File: src/rtl/i2c_responder_pkg.sv
// Shared state/op types and default constants for the I2C slave responder.
package i2c_responder_pkg;

   typedef enum logic [2:0] {
      ST_IDLE,
      ST_ADDR,
      ST_ADDR_ACK,
      ST_WR_BYTE,
      ST_WR_ACK,
      ST_RD_BYTE,
      ST_RD_ACK,
      ST_IGNORE
   } resp_state_t;

   typedef enum logic {
      I2C_WRITE = 1'b0,
      I2C_READ  = 1'b1
   } i2c_op_t;

   localparam logic [7:0] RD_IDLE_BYTE_DEF = 8'hFF;
   localparam int         SYNC_DEPTH_DEF   = 2;

   function automatic logic [15:0] sat_inc16(input logic [15:0] v);
      return (v == 16'hFFFF) ? v : v + 16'd1;
   endfunction

endpackage

File: src/rtl/i2c_line_sync.sv
// Synchronises SCL/SDA and derives SCL edge and START/STOP condition pulses.
module i2c_line_sync
   import i2c_responder_pkg::*;
#(
   parameter int SYNC_STAGES = SYNC_DEPTH_DEF
) (
   input  logic clk_i,
   input  logic rst_i,
   input  logic scl_i,
   input  logic sda_i,
   output logic sda_o,
   output logic scl_rise_o,
   output logic scl_fall_o,
   output logic start_o,
   output logic stop_o
);

   logic [SYNC_STAGES-1:0] scl_sync_q, scl_sync_d;
   logic [SYNC_STAGES-1:0] sda_sync_q, sda_sync_d;
   logic                   scl_prev_q, scl_prev_d;
   logic                   sda_prev_q, sda_prev_d;
   logic                   scl_s, sda_s;

   always_comb begin
      scl_sync_d = {scl_sync_q[SYNC_STAGES-2:0], scl_i};
      sda_sync_d = {sda_sync_q[SYNC_STAGES-2:0], sda_i};
      scl_s      = scl_sync_q[SYNC_STAGES-1];
      sda_s      = sda_sync_q[SYNC_STAGES-1];
      scl_prev_d = scl_s;
      sda_prev_d = sda_s;
   end

   // Reset to the idle bus level so leaving reset never fabricates an edge on a quiet bus.
   always_ff @(posedge clk_i) begin
      if (rst_i) begin
         scl_sync_q <= '1;
         sda_sync_q <= '1;
         scl_prev_q <= 1'b1;
         sda_prev_q <= 1'b1;
      end else begin
         scl_sync_q <= scl_sync_d;
         sda_sync_q <= sda_sync_d;
         scl_prev_q <= scl_prev_d;
         sda_prev_q <= sda_prev_d;
      end
   end

   assign sda_o      = sda_s;
   assign scl_rise_o = scl_s & ~scl_prev_q;
   assign scl_fall_o = ~scl_s & scl_prev_q;
   assign start_o    = scl_s & scl_prev_q & sda_prev_q & ~sda_s;
   assign stop_o     = scl_s & scl_prev_q & ~sda_prev_q & sda_s;

endmodule

File: src/rtl/i2c_slave_responder.sv
// Oversampled I2C slave: address match, write streaming, read fetch via rd_req/rd_avail.
//   state       | meaning
//   ST_IDLE     | bus not addressed, wait for START
//   ST_ADDR     | shift address + R/W bit
//   ST_ADDR_ACK | driving address ACK
//   ST_WR_BYTE  | shift a write byte in
//   ST_WR_ACK   | driving (or withholding) write ACK
//   ST_RD_BYTE  | driving read byte bits
//   ST_RD_ACK   | sample master ACK/NACK
//   ST_IGNORE   | not ours / finished, wait for START or STOP
module i2c_slave_responder
   import i2c_responder_pkg::*;
#(
   parameter int                        I2C_ADDR_WIDTH = 7,
   parameter int                        I2C_DATA_WIDTH = 8,
   parameter int                        SYNC_STAGES    = SYNC_DEPTH_DEF,
   parameter logic [I2C_DATA_WIDTH-1:0] RD_IDLE_BYTE   = RD_IDLE_BYTE_DEF
) (
   input  logic                      clk_i,
   input  logic                      rst_i,
   input  logic                      scl_i,
   input  logic                      sda_i,
   output logic                      sda_oe,
   input  logic [I2C_ADDR_WIDTH-1:0] slave_addr,
   input  logic                      wr_full,
   output logic [I2C_DATA_WIDTH-1:0] wr_data,
   output logic                      wr_valid,
   output logic                      rd_req,
   input  logic                      rd_avail,
   input  logic [I2C_DATA_WIDTH-1:0] rd_data,
   output logic                      start_det,
   output logic                      stop_det,
   output logic                      busy,
   output logic                      op_rd,
   output logic [15:0]               byte_cnt
);

   localparam int SHIFT_W = (I2C_ADDR_WIDTH + 1 > I2C_DATA_WIDTH) ? I2C_ADDR_WIDTH + 1
                                                                   : I2C_DATA_WIDTH;
   localparam int CNT_W   = $clog2(SHIFT_W + 1);
   localparam logic [CNT_W-1:0] ADDR_BITS = CNT_W'(I2C_ADDR_WIDTH + 1);
   localparam logic [CNT_W-1:0] DATA_BITS = CNT_W'(I2C_DATA_WIDTH);
   localparam logic [CNT_W-1:0] CNT_ONE   = CNT_W'(1);

   logic sda_s, scl_rise, scl_fall, start_s, stop_s;

   i2c_line_sync #(
      .SYNC_STAGES (SYNC_STAGES)
   ) u_line_sync (
      .clk_i      (clk_i),
      .rst_i      (rst_i),
      .scl_i      (scl_i),
      .sda_i      (sda_i),
      .sda_o      (sda_s),
      .scl_rise_o (scl_rise),
      .scl_fall_o (scl_fall),
      .start_o    (start_s),
      .stop_o     (stop_s)
   );

   resp_state_t               state_q, state_d;
   logic [SHIFT_W-1:0]        shift_q, shift_d;
   logic [CNT_W-1:0]          bit_cnt_q, bit_cnt_d;
   logic                      sda_oe_q, sda_oe_d;
   logic                      busy_q, busy_d;
   i2c_op_t                   op_q, op_d;
   logic [15:0]               byte_cnt_q, byte_cnt_d;
   logic [I2C_DATA_WIDTH-1:0] wr_data_q, wr_data_d;
   logic                      wr_valid_q, wr_valid_d;
   logic                      ack_q, ack_d;
   logic                      mack_q, mack_d;
   logic                      start_det_q, start_det_d;
   logic                      stop_det_q, stop_det_d;
   logic                      rd_req_c;
   logic [I2C_DATA_WIDTH-1:0] rd_byte;

   assign rd_byte = rd_avail ? rd_data : RD_IDLE_BYTE;

   always_comb begin
      state_d     = state_q;
      shift_d     = shift_q;
      bit_cnt_d   = bit_cnt_q;
      sda_oe_d    = sda_oe_q;
      busy_d      = busy_q;
      op_d        = op_q;
      byte_cnt_d  = byte_cnt_q;
      wr_data_d   = wr_data_q;
      wr_valid_d  = 1'b0;
      ack_d       = ack_q;
      mack_d      = mack_q;
      start_det_d = 1'b0;
      stop_det_d  = 1'b0;
      rd_req_c    = 1'b0;

      if (start_s) begin
         state_d     = ST_ADDR;
         shift_d     = '0;
         bit_cnt_d   = ADDR_BITS;
         byte_cnt_d  = '0;
         sda_oe_d    = 1'b0;
         start_det_d = 1'b1;
      end else if (stop_s) begin
         state_d    = ST_IDLE;
         sda_oe_d   = 1'b0;
         busy_d     = 1'b0;
         stop_det_d = 1'b1;
      end else begin
         unique case (state_q)
            ST_IDLE, ST_IGNORE: sda_oe_d = 1'b0;

            ST_ADDR: begin
               if (scl_rise && bit_cnt_q != '0) begin
                  shift_d   = {shift_q[SHIFT_W-2:0], sda_s};
                  bit_cnt_d = bit_cnt_q - CNT_ONE;
               end else if (scl_fall && bit_cnt_q == '0) begin
                  if (shift_q[I2C_ADDR_WIDTH:1] == slave_addr) begin
                     sda_oe_d = 1'b1;
                     busy_d   = 1'b1;
                     op_d     = i2c_op_t'(shift_q[0]);
                     state_d  = ST_ADDR_ACK;
                  end else begin
                     state_d = ST_IGNORE;
                  end
               end
            end

            ST_ADDR_ACK: begin
               if (scl_fall) begin
                  bit_cnt_d = DATA_BITS;
                  if (op_q == I2C_READ) begin
                     rd_req_c = 1'b1;
                     shift_d  = SHIFT_W'(rd_byte);
                     sda_oe_d = ~rd_byte[I2C_DATA_WIDTH-1];
                     state_d  = ST_RD_BYTE;
                  end else begin
                     sda_oe_d = 1'b0;
                     state_d  = ST_WR_BYTE;
                  end
               end
            end

            ST_WR_BYTE: begin
               if (scl_rise && bit_cnt_q != '0) begin
                  shift_d   = {shift_q[SHIFT_W-2:0], sda_s};
                  bit_cnt_d = bit_cnt_q - CNT_ONE;
               end else if (scl_fall && bit_cnt_q == '0) begin
                  state_d = ST_WR_ACK;
                  ack_d   = ~wr_full;
                  if (!wr_full) begin
                     wr_data_d  = shift_q[I2C_DATA_WIDTH-1:0];
                     wr_valid_d = 1'b1;
                     byte_cnt_d = sat_inc16(byte_cnt_q);
                     sda_oe_d   = 1'b1;
                  end else begin
                     sda_oe_d = 1'b0;
                  end
               end
            end

            ST_WR_ACK: begin
               if (scl_fall) begin
                  sda_oe_d  = 1'b0;
                  bit_cnt_d = DATA_BITS;
                  state_d   = ack_q ? ST_WR_BYTE : ST_IGNORE;
               end
            end

            // bit_cnt counts bits still on the wire, including the one being driven now.
            ST_RD_BYTE: begin
               if (scl_fall) begin
                  if (bit_cnt_q == CNT_ONE) begin
                     sda_oe_d = 1'b0;
                     state_d  = ST_RD_ACK;
                  end else begin
                     shift_d   = shift_q << 1;
                     sda_oe_d  = ~shift_q[I2C_DATA_WIDTH-2];
                     bit_cnt_d = bit_cnt_q - CNT_ONE;
                  end
               end
            end

            ST_RD_ACK: begin
               if (scl_rise) begin
                  mack_d     = ~sda_s;
                  byte_cnt_d = sat_inc16(byte_cnt_q);
               end else if (scl_fall) begin
                  if (mack_q) begin
                     rd_req_c  = 1'b1;
                     shift_d   = SHIFT_W'(rd_byte);
                     sda_oe_d  = ~rd_byte[I2C_DATA_WIDTH-1];
                     bit_cnt_d = DATA_BITS;
                     state_d   = ST_RD_BYTE;
                  end else begin
                     state_d = ST_IGNORE;
                  end
               end
            end

            default: state_d = ST_IDLE;
         endcase
      end
   end

   always_ff @(posedge clk_i) begin
      if (rst_i) begin
         state_q     <= ST_IDLE;
         shift_q     <= '0;
         bit_cnt_q   <= '0;
         sda_oe_q    <= 1'b0;
         busy_q      <= 1'b0;
         op_q        <= I2C_WRITE;
         byte_cnt_q  <= '0;
         wr_data_q   <= '0;
         wr_valid_q  <= 1'b0;
         ack_q       <= 1'b0;
         mack_q      <= 1'b0;
         start_det_q <= 1'b0;
         stop_det_q  <= 1'b0;
      end else begin
         state_q     <= state_d;
         shift_q     <= shift_d;
         bit_cnt_q   <= bit_cnt_d;
         sda_oe_q    <= sda_oe_d;
         busy_q      <= busy_d;
         op_q        <= op_d;
         byte_cnt_q  <= byte_cnt_d;
         wr_data_q   <= wr_data_d;
         wr_valid_q  <= wr_valid_d;
         ack_q       <= ack_d;
         mack_q      <= mack_d;
         start_det_q <= start_det_d;
         stop_det_q  <= stop_det_d;
      end
   end

   // rd_req is combinational so the source can answer in the same cycle; mask it during reset.
   assign rd_req    = rd_req_c & ~rst_i;
   assign sda_oe    = sda_oe_q;
   assign busy      = busy_q;
   assign op_rd     = (op_q == I2C_READ);
   assign byte_cnt  = byte_cnt_q;
   assign wr_data   = wr_data_q;
   assign wr_valid  = wr_valid_q;
   assign start_det = start_det_q;
   assign stop_det  = stop_det_q;

endmodule
File: config.mk
export PLATFORM = asap7
export DESIGN_NAME = i2c_slave_responder
export DESIGN_NICKNAME = d
export VERILOG_FILES = /design/src/rtl/i2c_responder_pkg.sv /design/src/rtl/i2c_line_sync.sv /design/src/rtl/i2c_slave_responder.sv
export SDC_FILE = /design/constraint.sdc
export NUM_CORES = 1
export LEC_CHECK = 0
export BUFFER_PORTS_ARGS = -buffer_cell BUFx2_ASAP7_75t_R
export CAP_MARGIN = 25
export CELL_PAD_IN_SITES_DETAIL_PLACEMENT = 0
export CELL_PAD_IN_SITES_GLOBAL_PLACEMENT = 1
export CORE_ASPECT_RATIO = 1.1
export CORE_MARGIN = 1.2
export CORE_UTILIZATION = 49
export CORNER = BC
export CTS_BUF_LIST = BUFx4_ASAP7_75t_R BUFx8_ASAP7_75t_R BUFx16f_ASAP7_75t_R
export DETAILED_ROUTE_END_ITERATION = 8
export PLACE_DENSITY = 0.94
export SLEW_MARGIN = 0
export SYNTH_ARGS = -nofsm -noshare
export SYNTH_HDL_FRONTEND = slang
export SYNTH_HIERARCHICAL = 1
export SYNTH_MINIMUM_KEEP_SIZE = 0
export SYNTH_SLANG_ARGS = --single-unit
export TNS_END_PERCENT = 50
File: constraint.sdc
# times in ps, capacitances in fF
create_clock -name clk_i -period 330 [get_ports clk_i]
set_input_delay 16.5 -clock clk_i [delete_from_list [all_inputs] [get_ports clk_i]]
set_output_delay 16.5 -clock clk_i [all_outputs]
set_load 1 [all_outputs]
==> results.sh, run 1 <==
export IMPL_min_period_over_period_pct=77.2
export IMPL_dieArea_sq_um=153
export IMPL_cp_slowest_stage_delay_ps=56
export IMPL_yosys_most_used_dff="DFFHQNx1"
export IMPL_wl_um=1030
export IMPL_worstReg2RegEnd="byte_cnt[5]"
export IMPL_tritoncts="built"
export IMPL_layoutNonFillerInstCount=521
export IMPL_hold_depth=4
export IMPL_synth_cell_area_sq_um=48.6
export IMPL_grt_use_total_pct=8.28
export IMPL_htree_levels=2
export IMPL_clock_sinks=53
export IMPL_diodes=0
export IMPL_synthToLayoutAreaGrowth_pct=11.4
export IMPL_grt_overflow=0
export IMPL_ys_ff_latch=53
export IMPL_synth_most_common_cell="INVx1"
export IMPL_vdd_drop_max_mv=3.57
export IMPL_postSynthCellCount=397
export IMPL_fp_row_count=38
export IMPL_worst_slew_margin_rel_pct=67.4
export IMPL_maxSlewViolCount=0
export IMPL_crit_slowest_cell="AO221x1"
export IMPL_avgSynthCellArea_sq_um=0.122
export IMPL_firstDrtPassIters=3
export IMPL_critical_path_class="reg -> reg"
export IMPL_final_hold_viol_count=0
export IMPL_yosys_top_cells_area="DFFHQNx1 32%, OA211x2 8.9%, INVx1 5.7%, NAND2x1 4.1%, OR3x1 4.1%"
export IMPL_postCtsResizedCells=0
export IMPL_fillCellCount=538
export IMPL_die_w_um=11.9
export IMPL_dp_cells=508
export IMPL_cts_root_buf="BUFx4"
export IMPL_final_nets=466
export IMPL_postCtsSetupRepairBufs=0
export IMPL_grt_max_degree=26
export IMPL_dp_hpwl_um=785
export IMPL_worst_pin_slew_ps=104
export IMPL_ios=52
export IMPL_final_area_sq_um=54.1
export IMPL_post_route_drc_count=0
export IMPL_drive_gt1_share_pct=36.6
export IMPL_yosysSeqAreaShare_pct=31.8
export IMPL_finalSetupTns_ps=0
export IMPL_synthTopCellsByCount="63 x INVx1, 53 x DFFHQNx1, 37 x OA211x2, 23 x NAND2x1, 23 x OR3x1"
export IMPL_regToRegSetupSlack_ps=75
export IMPL_leakagePower_nw=33.9
export IMPL_outcome="complete, no violations"
export IMPL_worst_endpoint_required_ps=362
export IMPL_die_h_um=12.8
export IMPL_drt_iter0_markers=105
export IMPL_clk_pin_slew_worst_paths_ps=22
export IMPL_gp_congestion=0.552
export IMPL_grt_pass1_vias=3603
export IMPL_p_per_area_mw_per_mm2=14800
export IMPL_postPlaceCellArea_sq_um=52.7
export IMPL_initial_core_util_pct=50.1
export IMPL_coreArea_sq_um=97.0
export IMPL_worstHoldPathType="in -> reg"
export IMPL_ys_warn_count=33
export IMPL_ant_nets=0
export IMPL_clock_latency_ps=44
export IMPL_crit_reg2reg_launch="u_line_sync/scl_sync_q[1]"
export IMPL_fmax_mhz=3920
export IMPL_setup_slack_ps=75.1
export IMPL_worst_path_max_fanout=16
export IMPL_worstSetupEndpointType="flop"
export IMPL_place_port_buffers=51
export IMPL_holdCritStartpoint="wr_full"
export IMPL_final_core_util_pct=55.8
export IMPL_async_flop_share_pct=0
export IMPL_place_ws_ps=79.2
export IMPL_synth_nets=418
export IMPL_clock_skew_ps=3.19
export IMPL_arrival_ps=287
export IMPL_grt_pass1_wl_um=1680
export IMPL_rsz0062_at_grt="no"
export IMPL_hold_end="wr_valid"
export IMPL_numCtsBuffers=5
export IMPL_hold_buffers=6
export IMPL_wire_per_inst_um=1.98
export IMPL_vias_per_cell=7.32
export IMPL_path_cells="NOR2x1 > INVx1 > OR3x1 > AO221x1 > BUFx3 > OA21x2 > AOI211x1"
export IMPL_synth_top_cell_by_area="DFFHQNx1"
export IMPL_yosysTopAreaCellShare_pct=31.8
export IMPL_ys_types=41
export IMPL_period_needed_ps=255
export IMPL_cp_start_kind="flop"
export IMPL_cts_buffer_depth=2
export IMPL_via_count=3812
export IMPL_worst_r2r_cell_count=7
export IMPL_cap_violations=0
export IMPL_setup_violations=0
==> how the worst max path moves through the flow <==
stage          slack, ps                      start           to
6_report              75  u_line_sync/scl_sync_q[1]  byte_cnt[5]
5_1_grt               67  u_line_sync/scl_sync_q[1]  byte_cnt[5]
4_1_cts               77  u_line_sync/scl_sync_q[1]  byte_cnt[5]
3_5_place_dp          79  u_line_sync/scl_sync_q[1]  byte_cnt[2]
3_3_place_gp          83     u_line_sync/scl_prev_q  byte_cnt[3]
2_1_floorplan        111  u_line_sync/scl_sync_q[1]   wr_data[6]
==> area by class of cell <==
| type | count | area (sq um) | area share [%] |
|---|---|---|---|
| clock buffer | 7 | 1.01 | 1.86 |
| inverter | 66 | 2.95 | 5.44 |
| multi-input combinational | 256 | 27.8 | 51.4 |
| sequential | 53 | 15.5 | 28.6 |
| tap | 76 | 2.22 | 4.10 |
| timing repair buffer | 63 | 4.68 | 8.65 |
==> per-stage QoR <==
step                      hold slack (ps)  power [mW]
after floorplan                      19.7       0.630
after global placement               31.4       0.649
after detailed placement             31.1       0.652
after CTS                           0.915       0.800
after global routing                 1.55       0.825
final                                1.85       0.802
==> worst max-delay path, delay by kind of cell (launching register included) <==
kind,cells,cell delay (ps)
DFF,1,54
buffers and inverters,2,49
and+or+nand+nor,2,49
AOI/OAI and AO/OA,3,86
==> cell families (layout without fill, tap and decap cells) <==
family,Yosys count,in the layout,synth area share [%]
AO/OA/AOI/OAI,105,105,26.2
AND/OR/NAND/NOR,144,144,28.7
flip-flops,53,53,31.8
XOR/XNOR,7,7,2.31
buffers and inverters,88,136,11.0
==> flip-flops by register name, indices dropped and copies added (netlist names) <==
register                cells
busy                        1
u_line_sync/sda_prev_q      1
op_rd                       1
bit_cnt_q                   4
u_line_sync/sda_sync_q      2
byte_cnt                   16
wr_valid                    1
u_line_sync/scl_prev_q      1
ack_q                       1
sda_oe                      1
mack_q                      1
wr_data                     8
u_line_sync/scl_sync_q      2
state_q                     3
start_det                   1
shift_q                     8
stop_det                    1
==> cells in the final DEF (no fill, tap or decap), drive strengths merged <==
master  count
AOI221      3
AOI22       1
XNOR2       7
AOI211      2
BUF        70
AND5        6
OR5         6
AO22        3
OR2        14
AOI21      11
OR3        23
AO31        2
AO221       5
OA21        5
OR4        16
DFFHQN     53
NAND2      23
AO211       1
AND2       14
OAI21      10
OA31        2
AND3       15
AO32        2
INV        66
AND4        8
OA211      37
AO21       21
NOR3        3
NOR2       16
==> metal layers <==
layer  routed length [um]  global-route usage [%]  vias up
M1                      -                       -     1495
M2                    371                    17.9     2063
M3                    524                    17.5      215
M4                    104                    2.69       39
M5                     29                    2.02        0
M6                      0                       0        0
M7                      0                       0        -
==> power breakdown <==
part | switching (mW) | internal [mW]
clock network | 0.0771 | 0.0774
logic | 0.182 | 0.153
registers | 0.0293 | 0.283
total | 0.289 | 0.513
Note: power is estimated with default switching activity, not from simulation.
==> inputs of run 2 (changes only) <==
--- a/config.mk
+++ b/config.mk
@@ -11,11 +11,11 @@
 export CELL_PAD_IN_SITES_GLOBAL_PLACEMENT = 1
 export CORE_ASPECT_RATIO = 1.1
 export CORE_MARGIN = 1.2
-export CORE_UTILIZATION = 49
+export CORE_UTILIZATION = 46
 export CORNER = BC
 export CTS_BUF_LIST = BUFx4_ASAP7_75t_R BUFx8_ASAP7_75t_R BUFx16f_ASAP7_75t_R
 export DETAILED_ROUTE_END_ITERATION = 8
-export PLACE_DENSITY = 0.94
+export PLACE_DENSITY = 0.9
 export SLEW_MARGIN = 0
 export SYNTH_ARGS = -nofsm -noshare
 export SYNTH_HDL_FRONTEND = slang
==> constraint.sdc (replaced) <==
# times in ps, capacitances in fF
create_clock -name clk_i -period 250 [get_ports clk_i]
set_input_delay 12.5 -clock clk_i [delete_from_list [all_inputs] [get_ports clk_i]]
set_output_delay 12.5 -clock clk_i [all_outputs]
set_load 1 [all_outputs]
==> results.sh, run 2 (same netlist as run 1, synthesis figures left out) <==
export IMPL_outcome="complete, no violations"
export IMPL_wl_m4_um=107
export IMPL_grt_use_total_pct=7.70
export IMPL_synthToLayoutAreaGrowth_pct=12.7
export IMPL_via_count=3797
export IMPL_grt_overflow=0
export IMPL_wl_um=1030
export IMPL_critical_path_class="reg -> out"
export IMPL_cap_violations=0
export IMPL_postCtsResizedCells=0
export IMPL_final_area_sq_um=54.8
export IMPL_numCtsBuffers=5
export IMPL_drt_iter0_markers=100
export IMPL_drive_gt1_share_pct=37.7
export IMPL_cts_root_buf="BUFx4"
export IMPL_clock_sinks=53
export IMPL_final_nets=473
export IMPL_leakagePower_nw=34.6
export IMPL_holdCritStartpoint="rst_i"
export IMPL_maxSlewViolCount=0
export IMPL_wire_per_inst_um=1.94
export IMPL_worst_r2r_cell_count=6
export IMPL_min_period_over_period_pct=96.7
export IMPL_cp_start_kind="flop"
export IMPL_worst_endpoint_required_ps=238
export IMPL_clock_latency_ps=44
export IMPL_seqPwrFrac_pct=39.3
export IMPL_fp_row_count=39
export IMPL_arrival_ps=229
export IMPL_gp_congestion=0.546
export IMPL_grt_max_degree=27
export IMPL_initial_core_util_pct=47.5
export IMPL_grt_pass1_vias=3466
export IMPL_htree_levels=2
export IMPL_worst_pin_slew_ps=65.2
export IMPL_ant_nets=0
export IMPL_final_hold_viol_count=0
export IMPL_vdd_drop_max_mv=5.35
export IMPL_hold_depth=3
export IMPL_die_w_um=12.2
export IMPL_crit_reg2reg_launch="state_q[2]"
export IMPL_p_int_mw=0.682
export IMPL_clock_skew_ps=3.56
export IMPL_worst_slew_margin_rel_pct=79.6
export IMPL_final_cell_mix="63 x INVx1, 60 x BUFx2, 53 x DFFHQNx1"
export IMPL_p_per_area_mw_per_mm2=19500
export IMPL_regToRegSetupSlack_ps=21
export IMPL_place_port_buffers=51
export IMPL_power_switching_mw=0.385
export IMPL_coreArea_sq_um=102
export IMPL_worst_path_max_fanout=7
export IMPL_postPlaceCellArea_sq_um=53.1
export IMPL_cts_buffer_depth=2
export IMPL_vias_per_cell=7.15
export IMPL_m3_wirelength_um=503
export IMPL_tritoncts="built"
export IMPL_worstSetupEndpointType="primary output"
export IMPL_largest_reg_flops=16
export IMPL_hold_end="ack_q"
export IMPL_dieArea_sq_um=161
export IMPL_switching_share_pct=36.1
export IMPL_pwr_share_clk_pct=19.4
export IMPL_worstHoldPathType="in -> reg"
export IMPL_rsz0062_at_grt="no"
export IMPL_die_h_um=13.2
export IMPL_finalSetupTns_ps=0
export IMPL_firstDrtPassIters=4
export IMPL_wl_m2_um=385
export IMPL_worstReg2RegEnd="shift_q[7]"
export IMPL_grt_pass1_wl_um=1640
export IMPL_post_route_drc_count=0
export IMPL_dp_hpwl_um=791
export IMPL_ios=52
export IMPL_startpoint="u_line_sync/scl_sync_q[1]"
export IMPL_p_comb_share_pct=41.3
export IMPL_fmax_mhz=4140
export IMPL_period_needed_ps=242
export IMPL_clk_pin_slew_worst_paths_ps=22
export IMPL_final_common_cell="INVx1"
export IMPL_setup_violations=0
export IMPL_diodes=0
==> run 2: cell types whose count changed in the layout (fill, tap and decap cells not counted) <==
cell / change
BUFx3: +4
BUFx2: +3
BUFx4: +2
BUFx8: -1
==> run 2: critical path, cell delays in order (launching register included) <==
cell      delay [ps]
DFFHQNx1          54
NOR2x2            11
AND3x2            32
OR2x2             28
NOR2x1            23
AND4x1            20
BUFx2             14
==> run 2: per-layer routing <==
metal	global-route usage, %	share of wire [%]	up-vias
M6	0	0	0
M7	0	0	-
M2	17.5	37	1998
M5	2.34	3.3	0
M3	15.3	49	259
M1	-	-	1509
M4	2.32	10	31
==> run 2: cell type report <==
class / count / area [sq um]
Fill cell: 548 / 47.6
Multi-Input combinational cell: 256 / 27.8
Sequential cell: 53 / 15.5
Timing Repair Buffer: 70 / 5.25
Inverter: 66 / 2.95
Tap cell: 78 / 2.27
Clock buffer: 8 / 1.04
==> run 2: worst max-delay path by stage <==
stage	slack, ps	end
global placement	21	bit_cnt_q[3]
finish	8	rd_req
global route	0.2	rd_req
CTS	9	rd_req
detailed placement	21	bit_cnt_q[3]
floorplan	31	wr_data[6]
==> run 2: power by group through the flow <==
stage	registers [mW]	logic, mW	clock network [mW]
2_1_floorplan	0.422	0.410	0
3_5_place_dp	0.433	0.433	0
3_3_place_gp	0.433	0.431	0
5_1_grt	0.423	0.455	0.218
6_report	0.420	0.441	0.207
4_1_cts	0.420	0.437	0.211
==> run 2: repair_timing <==
item                                   CTS  global route
setup buffers                            0             0
hold buffers                             9             0
endpoints found under the hold margin    5             0
==> run 2: metrics by stage <==
| step | std cells | hold WS, ps | setup slack (ps) | power [mW] | utilization [%] |
|---|---|---|---|---|---|
| 3_3_place_gp | 514 | 28.6 | 20.7 | 0.863 | 51.9 |
| 6_report | 531 | 1.71 | 8.25 | 1.07 | 53.5 |
| 4_1_cts | 531 | 1.72 | 9.46 | 1.07 | 53.5 |
| 5_1_grt | 531 | 2.71 | 0.184 | 1.10 | 53.5 |
| 3_5_place_dp | 514 | 29.1 | 21.2 | 0.866 | 51.9 |
| 2_1_floorplan | 397 | 15.7 | 30.8 | 0.832 | - |
==> inputs of run 3 (changes only) <==
--- a/config.mk
+++ b/config.mk
@@ -5,7 +5,8 @@
 export SDC_FILE = /design/constraint.sdc
 export NUM_CORES = 1
 export LEC_CHECK = 0
-export BUFFER_PORTS_ARGS = -buffer_cell BUFx2_ASAP7_75t_R
+export ABC_AREA = 1
+export BUFFER_PORTS_ARGS = -buffer_cell BUFx4_ASAP7_75t_R
 export CAP_MARGIN = 25
 export CELL_PAD_IN_SITES_DETAIL_PLACEMENT = 0
 export CELL_PAD_IN_SITES_GLOBAL_PLACEMENT = 1
@@ -15,7 +16,7 @@
 export CORNER = BC
 export CTS_BUF_LIST = BUFx4_ASAP7_75t_R BUFx8_ASAP7_75t_R BUFx16f_ASAP7_75t_R
 export DETAILED_ROUTE_END_ITERATION = 8
-export PLACE_DENSITY = 0.9
+export PLACE_DENSITY = 0.89
 export SLEW_MARGIN = 0
 export SYNTH_ARGS = -nofsm -noshare
 export SYNTH_HDL_FRONTEND = slang
==> results.sh, run 3 <==
export IMPL_outcome="complete, no violations"
export IMPL_maxSlewViolCount=0
export IMPL_cts_root_buf="BUFx4"
export IMPL_synth_xor_area_share_pct=5.29
export IMPL_seqCellArea_sq_um=15.5
export IMPL_ys_ff_latch=53
export IMPL_ant_nets=0
export IMPL_final_area_sq_um=63.3
export IMPL_vdd_drop_max_mv=8.58
export IMPL_tritoncts="built"
export IMPL_cp_start_kind="flop"
export IMPL_synth_nets=482
export IMPL_ys_warn_count=33
export IMPL_async_flop_share_pct=0
export IMPL_worstSetupEndpointType="primary output"
export IMPL_cts_buffer_depth=2
export IMPL_dieArea_sq_um=177
export IMPL_via_count=3790
export IMPL_cap_violations=0
export IMPL_gp_congestion=0.573
export IMPL_synth_cell_area_sq_um=54.9
export IMPL_dp_hpwl_um=820
export IMPL_period_needed_ps=236
export IMPL_fp_row_count=41
export IMPL_synth_comb_area_leader="simple AND/OR/NAND/NOR gates"
export IMPL_path_cells="INVx2 > BUFx3 > NOR2x1 > AO32x1 > AND4x1 > BUFx4"
export IMPL_synth_adder_area_share_pct=0
export IMPL_die_w_um=12.8
export IMPL_cp_slowest_stage_delay_ps=63
export IMPL_crit_slowest_cell="DFFHQNx1"
export IMPL_synth_compound_area_share_pct=20.7
export IMPL_worst_path_max_fanout=6
export IMPL_rsz0062_at_grt="no"
export IMPL_wire_per_inst_um=1.70
export IMPL_grt_overflow=0
export IMPL_clock_skew_ps=3.20
export IMPL_grt_use_total_pct=7.34
export IMPL_coreArea_sq_um=115
export IMPL_drt_iter0_markers=90
export IMPL_largest_reg_flops=16
export IMPL_synthTopCellsByCount="79 x NAND2x1, 68 x INVx1, 56 x NOR2x1, 53 x DFFHQNx1, 40 x AOI21x1"
export IMPL_critical_path_class="reg -> out"
export IMPL_avgSynthCellArea_sq_um=0.119
export IMPL_yosys_most_used_dff="DFFHQNx1"
export IMPL_leakagePower_nw=40.9
export IMPL_final_cell_mix="79 x NAND2x1, 68 x INVx1, 57 x BUFx4"
export IMPL_arrival_ps=224
export IMPL_worstHoldPathType="in -> reg"
export IMPL_postCtsResizedCells=0
export IMPL_ys_types=31
export IMPL_hold_buffers=7
export IMPL_place_port_buffers=51
export IMPL_multi_input_area_sq_um=34.3
export IMPL_synthToLayoutAreaGrowth_pct=15.3
export IMPL_vias_per_cell=6.26
export IMPL_wl_um=1030
export IMPL_yosysTopAreaCellShare_pct=28.2
export IMPL_fmax_mhz=4230
export IMPL_clock_latency_ps=45
export IMPL_setup_slack_ps=13.5
export IMPL_synth_top_cell_by_area="DFFHQNx1"
export IMPL_postSynthCellCount=461
export IMPL_yosysSeqAreaShare_pct=28.2
export IMPL_min_period_over_period_pct=94.6
export IMPL_synth_most_common_cell="NAND2x1"
export IMPL_p_per_area_mw_per_mm2=18900
export IMPL_final_core_util_pct=55.1
export IMPL_initial_core_util_pct=47.8
export IMPL_htree_levels=2
export IMPL_clock_sinks=53
export IMPL_synthSimpleGateAreaFrac_pct=36.5
export IMPL_worst_slew_margin_rel_pct=62.2
export IMPL_worst_endpoint_required_ps=238
export IMPL_finalSetupTns_ps=0
export IMPL_post_route_drc_count=0
export IMPL_grt_pass1_wl_um=1730
export IMPL_final_nets=543
export IMPL_crit_family="flip-flops"
export IMPL_postCtsSetupRepairBufs=0
export IMPL_fillCellCount=626
export IMPL_ios=52
export IMPL_yosys_top_cells_area="DFFHQNx1 28%, NAND2x1 13%, NOR2x1 8.9%, AOI21x1 8.5%, NAND3x1 5.8%"
export IMPL_grt_pass1_vias=3804
export IMPL_clk_pin_slew_worst_paths_ps=23
export IMPL_worst_pin_slew_ps=121
export IMPL_setup_violations=0
export IMPL_postPlaceCellArea_sq_um=62.0
export IMPL_final_hold_viol_count=0
export IMPL_path_buf_inv=3
export IMPL_place_ws_ps=10.3
export IMPL_die_h_um=13.9
export IMPL_firstDrtPassIters=3
export IMPL_final_common_cell="NAND2x1"
export IMPL_diodes=0
export IMPL_drive_gt1_share_pct=28.3
export IMPL_grt_max_degree=22
export IMPL_numCtsBuffers=5
## run 3: changes by cell type after synthesis, moves of 10 or more
cell | previous run | this run
NAND2x1 | 23 | 79
OR2x2 | 13 | 3
XOR2x2 | 0 | 13
AOI21x1 | 11 | 40
OR4x1 | 16 | 1
NAND3x1 | 0 | 20
NOR2x1 | 13 | 56
OA211x2 | 37 | 9
OR3x1 | 23 | 0
## run 3: final timing paths
kind                                   from                        end  slack, ps  cells after the start
hold reg to reg   u_line_sync/scl_sync_q[0]  u_line_sync/scl_sync_q[1]         31                      1
setup reg to reg                 state_q[2]               byte_cnt[11]         14                      8
hold / removal                        rst_i                       busy          3                      4
setup / recovery                 state_q[2]                     rd_req         14                      6
## run 3: per-layer routing
| metal | up-vias | GRT usage [%] | wire [um] |
|---|---|---|---|
| M7 | - | 0 | 0 |
| M6 | 0 | 0 | 0 |
| M5 | 0 | 1.86 | 29 |
| M4 | 29 | 2.25 | 81 |
| M3 | 175 | 15.8 | 527 |
| M2 | 2019 | 15.5 | 388 |
| M1 | 1567 | - | - |
## run 3: stage by stage
stage / cells / hold slack [ps] / power, mW
finish: 605 / 3.32 / 1.19
global route: 605 / 2.62 / 1.24
CTS: 605 / 2.00 / 1.20
detailed placement: 590 / 30.8 / 1.03
global placement: 590 / 30.6 / 1.03
floorplan: 461 / 17.0 / 0.973
## run 3: area by class of cell
| class | instances | share of cell area, % |
|---|---|---|
| Sequential cell | 53 | 24.4 |
| Clock inverter | 2 | 0.276 |
| Timing Repair Buffer | 69 | 10.7 |
| Multi-Input combinational cell | 318 | 54.2 |
| Inverter | 75 | 5.58 |
| Clock buffer | 6 | 0.968 |
| Tap cell | 82 | 3.78 |
## run 3: tightest hold or removal path: stages
cell and delay (ps):
BUFx2 10, BUFx4 21, AO21x1 13, AOI21x1 5
## run 3: cells by family after synthesis
family / after synthesis
compound gates: 104
xor+xnor: 18
buf+inv: 90
flops: 53
simple gates: 196
## run 3: power breakdown
part	leakage (nW)	switching (mW)	internal [mW]
Combinational	31.8	0.348	0.236
Sequential	8.53	0.0510	0.383
Clock	0.587	0.112	0.0633
